[config.mk]
export PLATFORM = ihp-sg13g2
export DESIGN_NAME = input_current_scheduler
export DESIGN_NICKNAME = d
export VERILOG_FILES = /design/src/rtl/input_current_scheduler.sv
export SDC_FILE = /design/constraint.sdc
export NUM_CORES = 1
export LEC_CHECK = 0
export ABC_AREA = 1
export ABC_CLOCK_PERIOD_IN_PS = 1500
export BUFFER_PORTS_ARGS = -buffer_cell sg13g2_buf_4
export CORE_ASPECT_RATIO = 0.9
export CORE_MARGIN = 20
export CORE_UTILIZATION = 35
export DETAILED_ROUTE_END_ITERATION = 8
export GPL_TIMING_DRIVEN = 0
export PLACE_DENSITY = 0.77
export SLEW_MARGIN = 25
export SYNTH_ARGS = -nofsm -noshare
export SYNTH_HDL_FRONTEND = slang
export SYNTH_SLANG_ARGS = --single-unit
[constraint.sdc]
create_clock -name clk -period 1.5 [get_ports clk]
set_input_delay 0.3 -clock clk [delete_from_list [all_inputs] [get_ports clk]]
set_output_delay 0.3 -clock clk [all_outputs]
set_load 0.02 [all_outputs]
[src/rtl/input_current_scheduler.sv]
// Shares one 8-input synaptic current calculator across N neurons: snapshots the
// layer spikes on start, issues each neuron's weight slice in turn, and stores the results.
module input_current_scheduler #(
    parameter int M = 8,
    parameter int N = 4,
    localparam int IW = (N > 1) ? $clog2(N) : 1
) (
    input  logic              clk,
    input  logic              reset,
    input  logic              start,
    input  logic [M-1:0]      input_spikes,
    input  logic [N*M*8-1:0]  weights_all,
    input  logic [7:0]        calc_current,
    output logic              calc_enable,
    output logic [M-1:0]      calc_spikes,
    output logic [M*8-1:0]    calc_weights,
    output logic [N*8-1:0]    currents_out,
    output logic [IW-1:0]     neuron_idx,
    output logic              busy,
    output logic              done
);

    typedef enum logic [1:0] {
        S_IDLE    = 2'd0,
        S_ISSUE   = 2'd1,
        S_CAPTURE = 2'd2,
        S_DONE    = 2'd3
    } state_t;

    localparam logic [IW-1:0] LAST_IDX = IW'(N - 1);

    state_t             r_state;
    state_t             w_next;
    logic [IW-1:0]      r_idx;
    logic [M-1:0]       r_spikes;
    logic [N*8-1:0]     r_currents;

    // State register; reset abandons any evaluation in flight.
    always_ff @(posedge clk or posedge reset) begin
        if (reset) begin
            r_state <= S_IDLE;
        end else begin
            r_state <= w_next;
        end
    end

    // Next-state decode: one ISSUE/CAPTURE pair per neuron, then a single DONE cycle.
    always_comb begin
        w_next = r_state;
        case (r_state)
            S_IDLE: begin
                if (start) begin
                    w_next = S_ISSUE;
                end else begin
                    w_next = S_IDLE;
                end
            end
            S_ISSUE:   w_next = S_CAPTURE;
            S_CAPTURE: begin
                if (r_idx == LAST_IDX) begin
                    w_next = S_DONE;
                end else begin
                    w_next = S_ISSUE;
                end
            end
            S_DONE:    w_next = S_IDLE;
            default:   w_next = S_IDLE;
        endcase
    end

    // Datapath: spike snapshot, neuron index and per-neuron result capture.
    always_ff @(posedge clk or posedge reset) begin
        if (reset) begin
            r_idx      <= '0;
            r_spikes   <= '0;
            r_currents <= '0;
        end else begin
            case (r_state)
                S_IDLE: begin
                    if (start) begin
                        r_spikes <= input_spikes;
                        r_idx    <= '0;
                    end
                end
                S_CAPTURE: begin
                    r_currents[r_idx*8 +: 8] <= calc_current;
                    // Index stays at the last neuron after the sweep until the next start.
                    if (r_idx != LAST_IDX) begin
                        r_idx <= r_idx + IW'(1);
                    end
                end
                default: begin
                    r_idx <= r_idx;
                end
            endcase
        end
    end

    assign calc_enable  = (r_state == S_ISSUE);
    assign busy         = (r_state != S_IDLE);
    assign done         = (r_state == S_DONE);
    assign calc_spikes  = r_spikes;
    assign calc_weights = weights_all[r_idx*M*8 +: M*8];
    assign currents_out = r_currents;
    assign neuron_idx   = r_idx;

endmodule

Word level (Yosys, flattened, before mapping)
Cells that the tools add are included.
- divide/modulo/power cells: 0
- add/subtract/negate cells: 2
- shift operators: 3
- reductions and logical operators: 5
- equality and inequality tests: 7
- multiplexer cells: 7
- order comparisons: 0
- multiply operators: 0
- bitwise logic cells: 0
- operator list (kind ; count):
    256-bit by 9-bit indexed part select with 64-bit output ; 1
    5-bit negation with 34-bit output ; 1
    8-bit by 34-bit variable shift with 32-bit output (first input constant) ; 1
    8-bit by 34-bit indexed part select with 32-bit output ; 1
    32-bit bitwise mux ; 1
    2-bit case mux with 4 select lines ; 1
    2-bit equality test (second input constant) ; 3
    2-bit 2-to-1 mux ; 3
    2-bit inequality test (second input constant) ; 3
    2-bit case mux with 2 select lines ; 1
    2-bit nonzero test ; 2
    3-bit AND reduction ; 1
    2-bit by 1-bit adder with 2-bit output (second input constant) ; 1
    2-bit by 1-bit equality test with 1-bit output (second input constant) ; 1
    2-bit logical NOT ; 1
    2-bit AND reduction ; 1
    1-bit 2-to-1 mux ; 1
- input bits: 275
- bits in latches: 0
- bits in writable memories: 0
- logic and storage cells: 28
- register bits after elaboration: 44
- memories: 0
- bits in read-only memories: 0

Logic depth before layout (Yosys ltp)
Gate-level depths: netlist (run 1).
- word-level depth: 3
- gate-level depth with buffers: 7
- depth with buffers taken out: 6

Worst setup path after synthesis (run 1)
Ideal clock, no wire load.
- path type: flip-flop to output port
- start: register r_idx[1], in the netlist neuron_idx[1]
- end: output port calc_weights[13]
- cell stages (with the launch flop): 7
- buffers on the path: 3
- slack: 0.356 ns
- data arrival time: 0.844 ns
- cells stage by stage: dfrbpq_1 > nor2b_1 > buf_2 > buf_8 > buf_2 > a21oi_1 > nand2_1
- longest elaborated chain between the ends: 1
- ends and longest elaborated chain (what ; RTL line ; text):
    start, declared ; 34 ; logic [IW-1:0] r_idx;
    start signal, assigned ; 89 ; r_idx <= r_idx + IW'(1);
    start signal, assigned ; 93 ; r_idx <= r_idx;
    256-bit by 9-bit indexed part select with 64-bit output ; 103 ; assign calc_weights = weights_all[r_idx*M*8 +: M*8];
    end, declared ; 16 ; output logic [M*8-1:0] calc_weights,
No other way between the ends.

Worst setup path in the final report (run 1)
- start: register r_idx[1], in the netlist neuron_idx[1]
- end: output port calc_weights[40]
Same word-level chain as after synthesis.

==> results of run 1 <==
cell usage after synthesis, drive strengths merged:
cell type / instances / share of area [%]
inv: 22 / 2.1
nor2b: 65 / 10
nor2: 6 / 0.93
a21oi: 64 / 10
a22oi: 64 / 12
o21ai: 41 / 6.4
buf: 36 / 6.5
dfrbpq: 44 / 37
nand2b: 1 / 0.16
nand3: 1 / 0.16
nand2: 117 / 15
tightest hold or removal path: stages:
cell	delay (ps)
buf_4	60
inv_1	30
o21ai_1	50
per-layer routing:
layer / part of all wire (%) / global-route usage (%)
Metal3: 42 / 21.8
Metal5: 1.1 / 0.579
Metal4: 6.8 / 1.30
Metal2: 51 / 38.6
kinds of logic after synthesis:
kind of cell | share of synthesized area, %
AO/OA/AOI/OAI | 28.2
AND/OR/NAND/NOR | 26.1
flip-flops | 37.0
buffers and inverters | 8.68
report_power, final:
| group | internal, mW | switching [mW] |
|---|---|---|
| Sequential | 2.36 | 0.233 |
| Combinational | 3.52 | 3.20 |
| Clock | 0.229 | 0.265 |
| Total | 6.11 | 3.69 |
final timing paths:
path	startpoint	end	slack, ps	cells past startpoint
setup / recovery	neuron_idx[1]	calc_weights[40]	20	9
setup reg to reg	r_state[1]	currents_out[25]	190	8
min in group asynchronous	reset	calc_spikes[6]	400	3
hold / removal	input_spikes[4]	calc_spikes[4]	240	3
max in group asynchronous	reset	currents_out[23]	310	6
hold reg to reg	currents_out[26]	currents_out[26]	300	2
state kept, by name, indices dropped and copies added, names as in the netlist:
signal	count
currents_out	32
r_state	2
calc_spikes	8
neuron_idx	2
layout make-up:
class | count | share of cell area, %
buffer | 34 | 4.47
timing repair buffer | 436 | 51.0
multi-input combinational | 359 | 25.6
clock buffer | 9 | 1.01
sequential | 44 | 16.7
clock inverter | 4 | 0.169
inverter | 22 | 0.970
per-stage QoR:
| stage | instance area (µm²) | power [mW] |
|---|---|---|
| floorplan | 5830 | 5.04 |
| global placement | 11400 | 7.87 |
| detailed placement | 11700 | 8.14 |
| CTS | 12300 | 9.10 |
| global route | 12900 | 10.3 |
| finish | 12900 | 9.80 |
repair_timing:
| item | 4_1_cts | 5_1_grt |
|---|---|---|
| setup buffers | 5 | 7 |
| pin swaps | 1 | 12 |
| gates cloned | 0 | 0 |
| gates resized for setup | 72 | 72 |
| endpoints found under the setup margin | 62 | 56 |
==> reports/metrics.cfg, run 1 <==
[synthesis]
ys_types=17
synth.yosys.seq_area_share_pct=37.0
syn_area_per_cell_um2=12.7
synth_nets=736
netlist_instances=461
synth-seq-cells=44
syn_area_um2=5830
yosys_warnings=1

[floorplan]
initial_core_util_pct=36.6
fp.coreArea_um2=15900
die_h_um=162
pin_count=384
die_area_um2=28600
die_x_um=176
taps=0
placementRows=31

[clock_network]
cts_buffer_depth=2
cts_htree_levels=3
cts.sinks=44
tritoncts=done
root_buffer=buf_4
numCtsBuffers=9
cts_hold_buffers=0
clk_latency_ps=230
clk_pin_slew_ps=50

[finish]
diodes=0
final_cells=908
syn_to_final_growth_pct=121
multi_input_area_um2=3310
nNetsFinal=1181
seq_area_um2=2160
layout_common_cells=buf_4 (392), nand2_1 (106), a22oi_1 (64)
final_common_cell=buf_4
nFillCells=639
final_core_util_pct=81.1
drive_above_1_share_pct=54.7

[detailed_routing]
wirelength_um=33400
drt-metal2-wl_um=16900
route.detailed.drc=0
drt_iter0_drc=393
dr_wl_metal4_um=2270
vias_per_cell=5.85
drtPass1Iterations=5
wl_per_cell_um=36.8
vias=5308
wl_metal3_um=13900
ant_nets=0

[sta]
fin_crit_ps=1480
setup_ws_ps=21.6
tightest_slew_ps=244
rsz0062_at_grt=true
finalCritPeriodShare_pct=98.6
finalHoldViolCount=0
final_max_slew_viol_count=0
finalSetupTns_ps=0
fmax_mhz=676
setup_viol=0
relSlewSlack_pct=90.3
holdWs_ps=238
drv_fanout=0
finalClockSkew_ps=6.85

[critical_path]
cp.arrival_ps=1180
path_delay_family=buffers and inverters
cp-start-kind=flop
slowest_delay_ps=220
path_cells=buf_8 -> nor2_2 -> buf_8 -> buf_16 -> buf_16 -> buf_16 -> a22oi_1 -> nand2_1 -> buf_8
critPathKind=reg -> out
crit_path_top_delay_cell=dfrbpq_2
critical_path.endpoint_type=output port
critPathRequiredTime_ps=1200
worst-path-max-fanout=8
path_buf_inv=6

[placement]
placedCellCount=885
gp_congestion=0.711
dp_hpwl_um=29300
portBuffers=383
post-place-ws_ps=-160

[global_routing]
antenna_found_initial=0
grt_pass1_vias=5217
overflow=0
grt_pass1_wl_um=45400
grt_max_degree=9
groute.usage.overall_pct=15.0

[power]
peakVddDrop_mv=10.4
power_density_nw_per_um2=759
p_leak_nw=357

[worst_hold_path]
hold_class=in -> reg

[run_status]
status=finished clean

[run]
max-cap-violations=0

No activity file was read; power rests on OpenSTA's default activity.
==> run 2: changes to the inputs <==
ABC_AREA = 0   (was 1)
PLACE_DENSITY = 0.76   (was 0.77)
==> reports/metrics.cfg, run 2 <==
[run_status]
status=finished clean

[power]
p_sw_share_pct=30.5
power_density_nw_per_um2=787
seq_power_share_pct=27.1
clock_power_share_pct=5.1
peakVddDrop_mv=9.44
p_comb_share_pct=67.8
intPower_mw=6.70
p_leak_nw=394
switching_power_mw=2.94

[run]
max-cap-violations=0

[finish]
final_area_um2=12300
nNetsFinal=893
diodes=0
final_common_cell=buf_4
final_cells=620
syn_to_final_growth_pct=108
layout_common_cells=buf_4 (397), mux4_1 (64), dfrbpq_1 (42)
largest_reg_flops=32
drive_above_1_share_pct=69.8
final_core_util_pct=76.7

[clock_network]
tritoncts=done
cts.sinks=44
cts_hold_buffers=0
cts_buffer_depth=2
root_buffer=buf_4
numCtsBuffers=9
clk_pin_slew_ps=50
clk_latency_ps=230
cts_htree_levels=3

[detailed_routing]
wirelength_um=29400
vias_per_cell=5.75
vias=3568
drtPass1Iterations=4
route.detailed.drc=0
ant_nets=0
drt_iter0_drc=136
wl_per_cell_um=47.3

[synthesis]
ys_types=18
synth.yosys.seq_area_share_pct=36.7
yosys_warnings=1
syn_area_um2=5880
syn_area_per_cell_um2=30.6
yosysTopAreaCellShare_pct=41.5
yosysTopAreaCell=mux4_1
synth_nets=467
synth-seq-cells=44
synth_commonest_cells=mux4_1 (64), dfrbpq_1 (44), mux2_1 (40)
ys.flop_type=dfrbpq_1
netlist_instances=192
synthMostInstantiatedCell=mux4_1
synth_area_leaders=mux4_1 (41%), dfrbpq_1 (37%), mux2_1 (12%)

[sta]
holdWs_ps=261
finalSetupTns_ps=0
drv_fanout=0
final_max_slew_viol_count=0
finalClockSkew_ps=5.45
relSlewSlack_pct=89.1
setup_viol=0
rsz0062_at_grt=true
fmax_mhz=696
finalCritPeriodShare_pct=95.8
finalHoldViolCount=0
fin_crit_ps=1440
tightest_slew_ps=272

[critical_path]
cp_common_cell=buf_16
critPathRequiredTime_ps=1200
worst-path-max-fanout=8
path_cells=buf_8 -> buf_16 -> buf_16 -> buf_16 -> buf_16 -> mux4_1 -> buf_8
r2r_setup_slack_ps=170
r2r_cells=9
crit_path_top_delay_cell=mux4_1
r2r-end=currents_out[8]
cp.arrival_ps=1140
critPathKind=reg -> out
slowest_delay_ps=250
critical_path.endpoint_type=output port
regToRegStartpoint=neuron_idx[0]
cp-start-kind=flop
path_delay_family=buffers and inverters
path_buf_inv=6

[placement]
placed_cell_area_um2=11600
placedCellCount=599
gp_congestion=0.693
portBuffers=383
dp_hpwl_um=26900

[global_routing]
grt_pass1_wl_um=39200
grt_max_degree=9
grt_pass1_vias=4015
antenna_found_initial=0
overflow=0
groute.usage.overall_pct=13.4

[floorplan]
taps=0
fp.coreArea_um2=16000
initial_core_util_pct=36.8
die_x_um=177
pin_count=384
die_h_um=163
die_area_um2=28800
placementRows=31

[worst_hold_path]
holdPathEnd=calc_spikes[0]
hold_class=in -> reg
min_path_cells=2
hp-start=input_spikes[0]

-- run 2: cell count changes after synthesis, moves of 23 or more --
cell	previous run	this run
mux4_1	0	64
o21ai_1	41	0
mux2_1	0	40
nand2_1	114	1
a22oi_1	64	0
a21oi_1	64	3
nor2b_1	65	0
buf_2	28	5
-- run 2: power by group through the flow --
stage / combinational [mW] / sequential [mW] / clock (mW)
3_5_place_dp: 6.06 / 2.63 / 0
5_1_grt: 6.78 / 2.66 / 0.546
4_1_cts: 6.30 / 2.62 / 0.502
2_1_floorplan: 3.14 / 2.89 / 0
3_3_place_gp: 5.89 / 2.62 / 0
6_report: 6.54 / 2.61 / 0.491
-- run 2: final cells by class --
| type | instances | area, µm² |
|---|---|---|
| plain buffers | 21 | 448 |
| repair buffers | 415 | 6140 |
| multi-input cells | 122 | 3330 |
| clock buffers | 9 | 131 |
| flip-flops and latches | 44 | 2160 |
| clock inverters | 4 | 21.8 |
| fillers | 615 | 3720 |
| inverters | 5 | 29.0 |
-- run 2: timing repair --
| item | 4_1_cts | 5_1_grt |
|---|---|---|
| endpoints found under the setup margin | 58 | 55 |
| gates resized for setup | 36 | 17 |
| setup buffers | 1 | 7 |
-- run 2: cells by family (layout without fill, tap and decap cells) --
| group | after synthesis | after routing | share of synthesized area (%) |
|---|---|---|---|
| AOI/OAI and AO/OA | 3 | 3 | 0.463 |
| buffers and inverters | 26 | 454 | 6.76 |
| muxes | 104 | 104 | 53.8 |
| and+or+nand+nor | 15 | 15 | 2.31 |
| DFF | 44 | 44 | 36.7 |
-- run 2: per-layer routing --
metal / track usage (%) / wire [µm] / up-vias
Metal1: - / - / 1763
Metal2: 33.0 / 15600 / 1747
Metal3: 21.6 / 13100 / 56
Metal4: 0.304 / 585 / 2
Metal5: 0 / 70 / -
-- run 2: worst max path at each step --
stage | startpoint | end | slack (ps) | depth (start not counted)
6_report | neuron_idx[0] | calc_weights[33] | 60 | 7
4_1_cts | neuron_idx[1] | calc_weights[33] | -4 | 7
3_3_place_gp | reset | currents_out[3] | -80 | 2
2_1_floorplan | reset | calc_spikes[0] | 220 | 1
3_5_place_dp | neuron_idx[0] | calc_weights[33] | -450 | 7
5_1_grt | neuron_idx[0] | calc_weights[32] | -10 | 7
-- run 2: metrics by stage --
step / power [mW] / setup WS [ps]
after detailed placement: 8.69 / -450
after CTS: 9.42 / -3.79
final: 9.64 / 62.3
after floorplan: 6.03 / 224
after global placement: 8.51 / -81.4
after global routing: 9.99 / -12.5
==> run 3: changes to the inputs <==
ABC_CLOCK_PERIOD_IN_PS = 1800   (was 1500)
clock period = 1.8 ns   (was 1.5 ns; I/O delays follow)
==> reports/metrics.cfg, run 3 (synthesized netlist as in run 2, its figures left out) <==
[run_status]
status=finished clean

[critical_path]
crit_path_top_delay_cell=mux4_1
cp.arrival_ps=1370
critPathKind=reg -> out
critical_path.endpoint_type=output port
worst-path-max-fanout=8
path_buf_inv=4
cp_common_cell=buf_8
cp-start-kind=flop
slowest_delay_ps=330
critPathRequiredTime_ps=1440
path_cells=buf_8 -> buf_8 -> buf_1 -> mux4_1 -> buf_4
path_delay_family=buffers and inverters

[sta]
fmax_mhz=578
setup_viol=0
final_max_slew_viol_count=0
finalHoldViolCount=0
finalClockSkew_ps=5.34
fin_crit_ps=1730
rsz0062_at_grt=false
relSlewSlack_pct=84.3
finalCritPeriodShare_pct=96.1
finalSetupTns_ps=0
drv_fanout=0
tightest_slew_ps=394
setup_ws_ps=69.8

[power]
p_leak_nw=408
peakVddDrop_mv=7.53
intPower_mw=5.29
p_sw_share_pct=31.1
switching_power_mw=2.38
seq_power_share_pct=28.3
power_mw=7.67
power_density_nw_per_um2=647
p_comb_share_pct=66.3
clock_power_share_pct=5.4

[floorplan]
placementRows=31
taps=0
die_area_um2=28800
die_h_um=163
fp.coreArea_um2=16000
pin_count=384
die_x_um=177
initial_core_util_pct=36.8

[placement]
portBuffers=383
post-place-ws_ps=-210
dp_hpwl_um=26900
placed_cell_area_um2=11600
gp_congestion=0.693

[finish]
nFillCells=641
diodes=0
final_core_util_pct=74.2
final_area_um2=11800
final_common_cell=buf_4
largest_reg_flops=32
nNetsFinal=885
syn_to_final_growth_pct=102
drive_above_1_share_pct=69.6
layout_common_cells=buf_4 (399), mux4_1 (64), dfrbpq_1 (44)

[global_routing]
antenna_found_initial=0
grt_pass1_vias=3991
grt_pass1_wl_um=39000
groute.usage.overall_pct=13.4
grt_max_degree=9
overflow=0

[detailed_routing]
vias_per_cell=5.77
vias=3533
ant_nets=0
drtPass1Iterations=5
route.detailed.drc=0
drt_iter0_drc=168
wirelength_um=29100
wl_per_cell_um=47.5

[clock_network]
cts_htree_levels=3
tritoncts=done
post-cts-setup-buffers=0
clk_pin_slew_ps=50
cts_buffer_depth=2
root_buffer=buf_4
cts.sinks=44
numCtsBuffers=9
clk_latency_ps=230
cts_hold_buffers=0
postCtsResizedCells=14

[worst_hold_path]
hold_class=in -> reg

[run]
max-cap-violations=0

-- run 3: worst paths after layout --
kind                       slack (ps)          start               end  cells after the start
min in group asynchronous         470          reset  currents_out[20]                      3
hold reg to reg                   310     r_state[0]        r_state[0]                      1
setup reg to reg                  610     r_state[1]  currents_out[29]                      5
max in group asynchronous         800          reset  currents_out[30]                      5
hold / removal                    310          start        r_state[0]                      3
setup / recovery                   70  neuron_idx[0]  calc_weights[12]                      5
-- run 3: metrics by stage --
step	hold WS (ps)	instances
6_report	315	612
2_1_floorplan	270	192
5_1_grt	291	612
3_5_place_dp	307	599
4_1_cts	304	612
3_3_place_gp	283	575
-- run 3: final cells by class --
type | instances | area (µm²) | share of cell area, %
plain buffers | 21 | 368 | 3.11
clock buffers | 9 | 131 | 1.10
clock inverters | 4 | 21.8 | 0.184
inverters | 5 | 29.0 | 0.245
multi-input cells | 122 | 3330 | 28.1
flip-flops and latches | 44 | 2160 | 18.2
repair buffers | 407 | 5820 | 49.1
-- run 3: metal layers --
metal / vias up / GRT usage [%] / wire length (µm)
Metal2: 1727 / 33.1 / 15100
Metal1: 1744 / - / -
Metal3: 62 / 21.4 / 13200
Metal5: - / 0 / 0
Metal4: 0 / 0.304 / 830
-- run 3: worst reg2reg max path, stage delays in order (launching register included) --
cell,delay [ps]
dfrbpq_1,230
nor2b_2,150
and3_1,150
buf_8,80
buf_1,240
mux2_1,220
-- run 3: power by group through the flow --
stage,Clock (mW),Sequential (mW),Combinational (mW)
3_5_place_dp,0,2.19,5.05
4_1_cts,0.419,2.18,5.08
2_1_floorplan,0,2.41,2.62
5_1_grt,0.456,2.22,5.29
3_3_place_gp,0,2.18,4.91
6_report,0.411,2.17,5.08
